--- src/rtl/vga_timing_gen.sv ---
// rtl/vga_timing_gen.sv - VGA raster timing generator with pixel-clock prescaler
// Requests pixel (x,y) on pix_x/pix_y and drives its sync/colour one pixel period later.
module vga_timing_gen #(
  parameter int H_DISPLAY   = 640,
  parameter int H_FPORCH    = 16,
  parameter int H_SYNCPULSE = 96,
  parameter int H_BPORCH    = 48,
  parameter int V_DISPLAY   = 480,
  parameter int V_FPORCH    = 10,
  parameter int V_SYNCPULSE = 2,
  parameter int V_BPORCH    = 33,
  parameter int HSYNC_POL   = 0,
  parameter int VSYNC_POL   = 0,
  parameter int CLK_DIV     = 2,
  parameter int COLOR_W     = 1,
  localparam int H_TOTAL    = H_DISPLAY + H_FPORCH + H_SYNCPULSE + H_BPORCH,
  localparam int V_TOTAL    = V_DISPLAY + V_FPORCH + V_SYNCPULSE + V_BPORCH,
  localparam int XW         = $clog2(H_TOTAL),
  localparam int YW         = $clog2(V_TOTAL)
) (
  input  logic               clk,
  input  logic               rst,
  input  logic               en,
  input  logic [COLOR_W-1:0] r_in,
  input  logic [COLOR_W-1:0] g_in,
  input  logic [COLOR_W-1:0] b_in,
  output logic [XW-1:0]      pix_x,
  output logic [YW-1:0]      pix_y,
  output logic               pix_tick,
  output logic               line_start,
  output logic               frame_start,
  output logic               hsync,
  output logic               vsync,
  output logic [COLOR_W-1:0] r,
  output logic [COLOR_W-1:0] g,
  output logic [COLOR_W-1:0] b,
  output logic               active
);

  if (H_FPORCH < 1 || H_SYNCPULSE < 1 || H_BPORCH < 1 ||
      V_FPORCH < 1 || V_SYNCPULSE < 1 || V_BPORCH < 1 || CLK_DIV < 1) begin : g_bad_params
    $error("vga_timing_gen: porch and pulse widths must be >= 1 and CLK_DIV >= 1");
  end

  localparam int PW = (CLK_DIV > 1) ? $clog2(CLK_DIV) : 1;
  localparam logic [PW-1:0] P_LAST    = PW'(CLK_DIV - 1);
  localparam logic [XW-1:0] H_LAST    = XW'(H_TOTAL - 1);
  localparam logic [YW-1:0] V_LAST    = YW'(V_TOTAL - 1);
  localparam logic [XW-1:0] H_ACT_END = XW'(H_DISPLAY);
  localparam logic [YW-1:0] V_ACT_END = YW'(V_DISPLAY);
  localparam logic [XW-1:0] H_SYNC_LO = XW'(H_DISPLAY + H_FPORCH);
  localparam logic [XW-1:0] H_SYNC_HI = XW'(H_DISPLAY + H_FPORCH + H_SYNCPULSE - 1);
  localparam logic [YW-1:0] V_SYNC_LO = YW'(V_DISPLAY + V_FPORCH);
  localparam logic [YW-1:0] V_SYNC_HI = YW'(V_DISPLAY + V_FPORCH + V_SYNCPULSE - 1);
  localparam logic          HS_ACT    = (HSYNC_POL != 0);
  localparam logic          VS_ACT    = (VSYNC_POL != 0);

  logic [PW-1:0]      presc_q, presc_d;
  logic [XW-1:0]      h_cnt_q, h_cnt_d;
  logic [YW-1:0]      v_cnt_q, v_cnt_d;
  logic               hsync_q, hsync_d;
  logic               vsync_q, vsync_d;
  logic               active_q, active_d;
  logic [COLOR_W-1:0] r_q, r_d, g_q, g_d, b_q, b_d;
  logic               tick;
  logic               de;
  logic               in_hsync;
  logic               in_vsync;

  // Reset gates the tick so no strobe escapes while the counters are being cleared.
  assign tick     = en && !rst && (presc_q == P_LAST);
  assign de       = (h_cnt_q < H_ACT_END) && (v_cnt_q < V_ACT_END);
  assign in_hsync = (h_cnt_q >= H_SYNC_LO) && (h_cnt_q <= H_SYNC_HI);
  assign in_vsync = (v_cnt_q >= V_SYNC_LO) && (v_cnt_q <= V_SYNC_HI);

  always_comb begin
    presc_d  = presc_q;
    h_cnt_d  = h_cnt_q;
    v_cnt_d  = v_cnt_q;
    hsync_d  = hsync_q;
    vsync_d  = vsync_q;
    active_d = active_q;
    r_d      = r_q;
    g_d      = g_q;
    b_d      = b_q;
    if (en) begin
      presc_d = tick ? '0 : presc_q + PW'(1);
    end
    if (tick) begin
      active_d = de;
      r_d      = de ? r_in : '0;
      g_d      = de ? g_in : '0;
      b_d      = de ? b_in : '0;
      hsync_d  = in_hsync ? HS_ACT : ~HS_ACT;
      vsync_d  = in_vsync ? VS_ACT : ~VS_ACT;
      if (h_cnt_q == H_LAST) begin
        h_cnt_d = '0;
        v_cnt_d = (v_cnt_q == V_LAST) ? '0 : v_cnt_q + YW'(1);
      end else begin
        h_cnt_d = h_cnt_q + XW'(1);
      end
    end
  end

  always_ff @(posedge clk) begin
    if (rst) begin
      presc_q  <= '0;
      h_cnt_q  <= '0;
      v_cnt_q  <= '0;
      hsync_q  <= ~HS_ACT;
      vsync_q  <= ~VS_ACT;
      active_q <= 1'b0;
      r_q      <= '0;
      g_q      <= '0;
      b_q      <= '0;
    end else begin
      presc_q  <= presc_d;
      h_cnt_q  <= h_cnt_d;
      v_cnt_q  <= v_cnt_d;
      hsync_q  <= hsync_d;
      vsync_q  <= vsync_d;
      active_q <= active_d;
      r_q      <= r_d;
      g_q      <= g_d;
      b_q      <= b_d;
    end
  end

  assign pix_x       = h_cnt_q;
  assign pix_y       = v_cnt_q;
  assign pix_tick    = tick;
  assign line_start  = tick && (h_cnt_q == '0);
  assign frame_start = tick && (h_cnt_q == '0) && (v_cnt_q == '0);
  assign hsync       = hsync_q;
  assign vsync       = vsync_q;
  assign active      = active_q;
  assign r           = r_q;
  assign g           = g_q;
  assign b           = b_q;

endmodule
--- config.mk ---
export PLATFORM = asap7
export DESIGN_NAME = vga_timing_gen
export DESIGN_NICKNAME = d
export VERILOG_FILES = /design/src/rtl/vga_timing_gen.sv
export SDC_FILE = /design/constraint.sdc
export NUM_CORES = 1
export LEC_CHECK = 0
export BUFFER_PORTS_ARGS = -buffer_cell BUFx2_ASAP7_75t_R
export CAP_MARGIN = 20
export CORE_UTILIZATION = 50
export CORNER = WC
export CTS_CLUSTER_DIAMETER = 50
export DETAILED_ROUTE_END_ITERATION = 16
export PLACE_DENSITY = 0.76
export SETUP_SLACK_MARGIN = 20.0
export SLEW_MARGIN = 40
export SYNTH_ARGS = -nofsm -noshare
export SYNTH_HDL_FRONTEND = slang
export SYNTH_SLANG_ARGS = --single-unit
--- constraint.sdc ---
# times in ps, capacitances in fF
create_clock -name clk -period 550 [get_ports clk]
set_input_delay 55 -clock clk [delete_from_list [all_inputs] [get_ports clk]]
set_output_delay 55 -clock clk [all_outputs]
set_load 5 [all_outputs]
==> results of run 1 <==
==> power by group through the flow <==
stage	Clock [mW]	Sequential, mW	Combinational (mW)
finish	0.0190	0.0469	0.00773
floorplan	0	0.0489	0.00480
global placement	0	0.0489	0.00681
CTS	0.0190	0.0468	0.00759
global route	0.0203	0.0469	0.00805
detailed placement	0	0.0489	0.00685
==> cells in the final DEF (no fill, tap or decap) <==
cell type | synthesis | layout
AND2x2 | 5 | 5
AND2x4 | 2 | 2
AND3x1 | 8 | 8
AND3x2 | 2 | 2
AND4x1 | 6 | 6
AND4x2 | 1 | 1
AND5x1 | 2 | 1
AND5x2 | 0 | 1
AO21x1 | 7 | 7
AO22x1 | 3 | 3
AO32x1 | 1 | 1
AOI21x1 | 2 | 2
BUFx2 | 3 | 44
BUFx3 | 1 | 1
DFFHQNx1 | 27 | 27
INVx1 | 31 | 31
INVx2 | 1 | 1
INVx4 | 1 | 1
NAND2x1 | 7 | 7
NOR2x1 | 2 | 2
OA211x2 | 1 | 1
OA21x2 | 6 | 6
OAI21x1 | 2 | 2
OR2x2 | 3 | 3
OR2x4 | 1 | 1
OR3x1 | 7 | 7
OR3x2 | 1 | 1
OR4x1 | 4 | 4
OR4x2 | 4 | 4
OR5x1 | 3 | 3
OR5x2 | 2 | 2
XNOR2x1 | 6 | 6
XNOR2x2 | 2 | 2
==> critical path, cell delays in order (launching register included) <==
cell and delay, ps:
DFFHQNx1 99, OR3x2 66, INVx4 15, AND5x2 59, AND4x2 51, AND5x1 64
BUFx3 39
==> area by class of cell <==
type	instances	area, um2	area share (%)
Clock buffer	4	0.292	1.23
Inverter	33	1.50	6.32
Multi-Input combinational cell	90	9.83	41.3
Sequential cell	27	7.87	33.1
Tap cell	44	1.28	5.40
Timing Repair Buffer	41	3.00	12.6
==> path summary, 6_finish.rpt <==
kind                  from           to  slack [ps]
setup / recovery   presc_q  frame_start          25
hold / removal        r_in            r          24
hold reg to reg      vsync        vsync          80
setup reg to reg  pix_x[2]     pix_y[5]          64
==> repair_timing <==
action	in CTS	in global routing
endpoints found under the hold margin	2	1
setup endpoints to repair	1	1
gates cloned	0	0
setup buffers	3	0
hold buffers	2	1
pin swaps	1	2
gates resized for setup	1	1
==> layer usage <==
metal	GRT usage [%]	vias to the layer above	part of all wire, %
M5	2.06	0	3.2
M3	14.4	62	49
M7	0	-	0
M6	0	0	0
M1	-	592	-
M4	1.90	19	6.4
M2	15.9	752	42
==> cell families (layout without fill, tap and decap cells) <==
| kind of cell | Yosys count | in the layout |
|---|---|---|
| and+or+nand+nor | 60 | 60 |
| AOI/OAI and AO/OA | 22 | 22 |
| xor gates and xnor gates | 8 | 8 |
| buffers and inverters | 38 | 78 |
| DFF | 27 | 27 |
==> registers in the layout, summed over array words and instances, names as in the netlist <==
register,flops
active,1
b,1
g,1
hsync,1
pix_x,10
pix_y,10
presc_q,1
r,1
vsync,1
==> through the flow <==
step | hold slack [ps] | cells | setup WS, ps
6_report | 24.4 | 239 | 25.3
3_5_place_dp | 81.2 | 229 | 75.7
4_1_cts | 0.149 | 238 | 22.3
3_3_place_gp | 78.1 | 229 | 81.0
5_1_grt | 22.0 | 239 | 14.5
2_1_floorplan | 66.5 | 155 | 73.5
==> impl_metrics.csv, run 1 <==
group,metric,value,unit
layout,layout.nets,202,
clock_tree,cts_tree,"built",
layout,antenna_cells,0,
yosys,yosysSeqAreaShare,40.4,%
yosys,synth_ff_type,"DFFHQNx1",
yosys,synthAdderAreaFrac,0,%
timing,setup_viol,0,
yosys,yosys.area_share.simple,30.6,%
critical_path,worstPathRequired,495,ps
global_route,grt_max_degree,16,
yosys,synth_compound_area_share,11.9,%
place,place.gp.congestion,0.524,
yosys,synth_common_cells,"INVx1, DFFHQNx1, AND3x1",
route,vias,1425,
route,dr.pass1.iters,3,
outcome,status,"complete, no violations",
pwr,power.share.clock,25.8,%
global_route,grt_use_total,7.05,%
floorplan,dieArea,67.9,um2
clock_tree,clock_sinks,27,
pwr,switching_share,24.1,%
yosys,synthArstFlopShare,0,%
clock_tree,cts_max_path_buffers,2,
floorplan,die_y,8.24,um
yosys,ys_warn_count,1,
critical_path,endpoint_kind,"output port",
floorplan,io_pins,35,
layout,utilization,64.5,%
clock_tree,cts_root_buf,"BUFx2",
clock_tree,numCtsBuffers,3,
timing,grt_setup_unrepaired,"true",
pwr,cellPowerDensity,3090,mW/mm2
pwr,intPower,0.0555,mW
critical_path,cp.arrival,470,ps
timing,fin_tns_setup,0,ps
floorplan,core,36.9,um2
yosys,synth-seq-cells,27,
yosys,synth_area_leaders,"DFFHQNx1, INVx1, XNOR2x1, AND3x1, AND4x1",
layout,n_fill_cell,237,
pwr,power.leakage,344,nW
global_route,grt-ovfl-total,0,
route,ant_nets,0,
pwr,power,0.0736,mW
place,portBuffers,34,
floorplan,rows,22,
min_path,hold_depth,3,
route,dr_wl_m4,24,um
route,post_drt_wl_per_cell,1.57,um
timing,fmax,1.91,GHz
timing,post-route-period-util,95.4,%
global_route,grt_pass1_vias,1415,
critical_path,path_class,"reg2out",
clock_tree,clk_pin_slew_worst_paths,69,ps
critical_path,crit_fanout,2,
pwr,peakVddDrop,1120,uV
layout,drive_gt1_share,40.0,%
floorplan,die_w,8.24,um
route,via_per_inst,5.96,
place,dpl-instance-area,22.9,um2
route,wl_m2,156,um
place,dp_hpwl,288,um
floorplan,initial_core_util,52.8,%
global_route,grt_pass1_wl,628,um
yosys,synth_top_cell_by_area,"DFFHQNx1",
yosys,synth_top_area_share,40.4,%
clock_tree,clk_latency,75,ps
timing,final_max_slew_viol_count,0,
min_path,hp-class,"in2reg",
run,cap_violations,0,
route,route.m3.wl,182,um
yosys,synth.distinct_cells,33,
timing,finClkSkew,8.01,ps
layout,finish.instance_area,23.8,um2
timing,hold_violations,0,
layout,area_delta_synth_final,22.1,%
critical_path,critPathLaunchType,"flip-flop",
route,drc,0,
yosys,syn_nets,161,
pwr,p_switching,0.0177,mW
yosys,syn_avg_cell_area,0.126,um2
yosys,synth_comb_area_leader,"simple AND/OR/NAND/NOR gates",
route,drtIter0Drc,64,
pwr,seqPwrFrac,63.7,%
clock_tree,cts.htree.levels,1,
yosys,syn_area,19.5,um2
critical_path,rr_worst_depth,5,
timing,slew-limit-headroom,43.9,%
yosys,yosys.cell_count.top_type,"INVx1",
yosys,synth_xor_area_share,7.04,%
timing,final.min_clock_period,525,ps
route,wl,375,um
pwr,pwr-share-comb,10.5,%
yosys,syn_inst,155,
timing,worst_pin_slew,180,ps
Power figures use the tool's default switching activity.
==> inputs of run 2 (changes only) <==
- clock period: 550 -> 675 ps (I/O delays scaled with it)
==> impl_metrics.csv, run 2 (synthesis gave the netlist of run 1 again) <==
group,metric,value,unit
outcome,status,"complete, no violations",
timing,fmax,1.70,GHz
global_route,grt_use_total,6.76,%
layout,fin_cells,234,
clock_tree,numCtsBuffers,3,
critical_path,critPathLaunchType,"flip-flop",
pwr,cellPowerDensity,2720,mW/mm2
floorplan,io_pins,35,
clock_tree,cts_resized,0,
clock_tree,post_cts.repair.setup_buffers,0,
place,dp_hpwl,282,um
pwr,power,0.0636,mW
layout,layout.nets,197,
floorplan,die_w,8.24,um
timing,finClkSkew,9.37,ps
route,via_per_inst,6.05,
timing,final_max_slew_viol_count,0,
route,wl,360,um
timing,setup_viol,0,
critical_path,crit_fanout,6,
clock_tree,cts_max_path_buffers,2,
clock_tree,cts_root_buf,"BUFx2",
min_path,hp-class,"in2reg",
floorplan,core,36.9,um2
clock_tree,cts_hold_buffers,0,
global_route,grt-ovfl-total,0,
pwr,power.leakage,339,nW
timing,setup_ws,86.9,ps
layout,antenna_cells,0,
route,vias,1416,
layout,register_area,7.87,um2
global_route,grt_pass1_vias,1347,
timing,final.min_clock_period,588,ps
layout,multiInputGateArea,9.65,um2
timing,slew-limit-headroom,53.6,%
clock_tree,cts_tree,"built",
route,wl_m2,141,um
place,dp_cells,228,
floorplan,rows,22,
route,dr_wl_m4,32,um
route,post_drt_wl_per_cell,1.54,um
route,dr.pass1.iters,3,
clock_tree,clk_pin_slew_worst_paths,73,ps
pwr,peakVddDrop,1320,uV
run,cap_violations,0,
layout,area_delta_synth_final,20.1,%
clock_tree,clock_sinks,27,
critical_path,worstPathRequired,608,ps
critical_path,endpoint_kind,"output port",
route,route.m3.wl,169,um
critical_path,path_class,"reg2out",
timing,grt_setup_unrepaired,"false",
route,drc,0,
layout,final_common_cell,"BUFx2",
layout,drive_gt1_share,37.9,%
floorplan,die_y,8.24,um
clock_tree,cts.htree.levels,1,
clock_tree,clk_latency,78,ps
global_route,grt_pass1_wl,593,um
critical_path,cp.arrival,521,ps
route,drtIter0Drc,39,
route,ant_nets,0,
timing,post-route-period-util,87.1,%
timing,hold_violations,0,
timing,worst_pin_slew,149,ps
place,dp_slack,177,ps
global_route,grt_max_degree,16,
place,portBuffers,34,
layout,layout_common_cells,"BUFx2, INVx1, DFFHQNx1",
floorplan,initial_core_util,52.8,%
floorplan,dieArea,67.9,um2
timing,fin_tns_setup,0,ps
place,place.gp.congestion,0.530,
layout,n_fill_cell,201,
## run 2: cell count changes in the layout (fill, tap and decap cells not counted), sizes merged
| cell | previous run | this run |
|---|---|---|
| BUF | 45 | 40 |
## run 2: metal layers
layer / up-vias / global-route usage (%) / share of wire, %
M7: - / 0 / 0
M6: 0 / 0 / 0
M5: 0 / 2.71 / 4.4
M4: 19 / 2.33 / 8.9
M3: 70 / 13.4 / 47
M2: 744 / 14.6 / 39
M1: 583 / - / -
## run 2: cell type report
type / count / area share (%)
Multi-Input combinational cell: 90 / 41.3
Sequential cell: 27 / 33.7
Timing Repair Buffer: 36 / 11.3
Inverter: 33 / 6.42
Tap cell: 44 / 5.49
Clock buffer: 4 / 1.81
## run 2: final timing paths
path	start	endpoint	cells after the start	slack [ps]
worst max-delay path	presc_q	frame_start	6	87
worst min-delay path	r_in	r	2	7
worst max register to register	pix_x[2]	pix_y[5]	5	189
worst min register to register	vsync	vsync	1	77
## run 2: critical path, cell delays in order, from the launching register on
cell	delay, ps
DFFHQNx1	114
OR3x2	79
INVx4	23
AND5x1	63
AND4x2	55
AND5x1	63
BUFx2	45
## run 2: power breakdown
group	leakage [nW]	internal (mW)	total (mW)	switching, mW
clock network	7.07	0.00850	0.0196	0.0111
logic	262	0.00225	0.00559	0.00308
registers	70.2	0.0379	0.0384	0.000461
total	339	0.0486	0.0636	0.0147
## run 2: through the flow
stage | area [um2] | util (%) | hold WS, ps
floorplan | 19.5 | - | 75.9
global placement | 22.8 | 61.8 | 78.6
detailed placement | 22.8 | 61.8 | 79.4
CTS | 23.2 | 62.9 | 6.29
global route | 23.4 | 63.4 | 0.493
finish | 23.4 | 63.4 | 7.15
==> inputs of run 3 (changes only) <==
- clock period: 675 -> 710 ps (I/O delays scaled with it)
==> impl_metrics.csv, run 3 (synthesis gave the netlist of run 1 again) <==
group,metric,value,unit
outcome,status,"complete, no violations",
route,post_drt_wl_per_cell,1.53,um
clock_tree,cts_root_buf,"BUFx2",
route,wl,356,um
timing,final_max_slew_viol_count,0,
layout,register_area,7.87,um2
global_route,grt-ovfl-total,0,
clock_tree,clk_pin_slew_worst_paths,70,ps
pwr,peakVddDrop,940,uV
layout,multiInputGateArea,9.65,um2
floorplan,core,36.9,um2
timing,setup_viol,0,
layout,final_common_cell,"BUFx2",
layout,layout.nets,195,
clock_tree,cts_resized,0,
critical_path,rr_worst_depth,5,
global_route,grt_use_total,6.86,%
floorplan,dieArea,67.9,um2
route,drtIter0Drc,54,
layout,layout_common_cells,"BUFx2, INVx1, DFFHQNx1",
place,dp_hpwl,285,um
clock_tree,cts_hold_buffers,0,
route,via_per_inst,6.06,
pwr,cellPowerDensity,2440,mW/mm2
min_path,hold_depth,2,
global_route,grt_max_degree,16,
clock_tree,cts_tree,"built",
clock_tree,post_cts.repair.setup_buffers,0,
critical_path,crit_slowest_cell,"DFFHQNx1",
critical_path,worst-path-buf-inv,2,
run,cap_violations,0,
critical_path,cp_common_cell,"AND5x1",
floorplan,die_w,8.24,um
layout,area_delta_synth_final,18.5,%
floorplan,die_y,8.24,um
route,vias,1407,
place,dpl-instance-area,22.8,um2
global_route,grt_pass1_vias,1357,
critical_path,path_class,"reg2out",
critical_path,crit_chain,"OR3x2 > INVx4 > AND5x1 > AND4x2 > AND5x1 > BUFx2",
critical_path,reg2reg_to,"pix_y[5]",
critical_path,reg2reg_setup_slack,225,ps
clock_tree,cts_max_path_buffers,2,
clock_tree,clock_sinks,27,
global_route,grt_pass1_wl,601,um
floorplan,rows,22,
clock_tree,numCtsBuffers,3,
timing,final.min_clock_period,590,ps
critical_path,critPathLaunchType,"flip-flop",
route,dr.pass1.iters,3,
layout,utilization,62.6,%
timing,slew-limit-headroom,45.6,%
floorplan,io_pins,35,
critical_path,cp_top_family,"simple AND/OR/NAND/NOR gates",
critical_path,cpPeakStageDelay,113,ps
clock_tree,cts.htree.levels,1,
place,place.gp.congestion,0.530,
timing,hold_violations,0,
layout,finish.instance_area,23.1,um2
timing,hold_slack,14.6,ps
pwr,power,0.0562,mW
layout,antenna_cells,0,
critical_path,endpoint_kind,"output port",
route,ant_nets,0,
layout,n_fill_cell,215,
pwr,power.leakage,333,nW
min_path,hp-class,"in2reg",
timing,worst_pin_slew,174,ps
timing,post-route-period-util,83.1,%
timing,grt_setup_unrepaired,"false",
critical_path,crit_fanout,6,
timing,fmax,1.70,GHz
critical_path,cp.arrival,519,ps
min_path,min_from,"r_in",
route,drc,0,
timing,fin_tns_setup,0,ps
layout,drive_gt1_share,37.2,%
critical_path,worstReg2RegStart,"pix_x[2]",
critical_path,worstPathRequired,639,ps
min_path,hold_end,"r",
floorplan,initial_core_util,52.8,%
clock_tree,clk_latency,76,ps
timing,finClkSkew,9.22,ps
place,portBuffers,34,
==> run 3: cell count changes in the layout (fill, tap and decap cells not counted), sizes merged <==
cell | before | now
BUF | 40 | 38
==> run 3: where the power goes <==
group / leakage [nW] / internal (mW) / switching (mW) / total [mW]
Clock: 3.77 / 0.00449 / 0.0101 / 0.0146
Combinational: 259 / 0.00199 / 0.00287 / 0.00512
Sequential: 70.2 / 0.0360 / 0.000428 / 0.0365
==> run 3: worst max-delay path by stage <==
stage	startpoint	cells after the start	slack [ps]	end
after floorplan	presc_q	5	217	frame_start
after global placement	en	8	210	frame_start
after detailed placement	en	8	204	frame_start
after CTS	presc_q	6	123	frame_start
after global routing	presc_q	6	104	frame_start
final	presc_q	6	120	frame_start
==> run 3: metal layers <==
metal  wire, um  vias up  track usage (%)
M6            0        0                0
M1            -      578                -
M2          144      740             15.1
M3          169       71             13.8
M4           29       18             2.21
M5           12        0             2.26
M7            0        -                0
==> run 3: metrics by stage <==
stage	instances	setup WS [ps]
after CTS	232	123
after floorplan	155	217
after global placement	228	210
final	232	120
after detailed placement	228	204
after global routing	232	104
==> run 3: final cells by class <==
type	instances	area share (%)
Clock buffer	4	1.26
Inverter	33	6.51
Tap cell	44	5.56
Timing Repair Buffer	34	10.7
Sequential cell	27	34.1
Multi-Input combinational cell	90	41.8
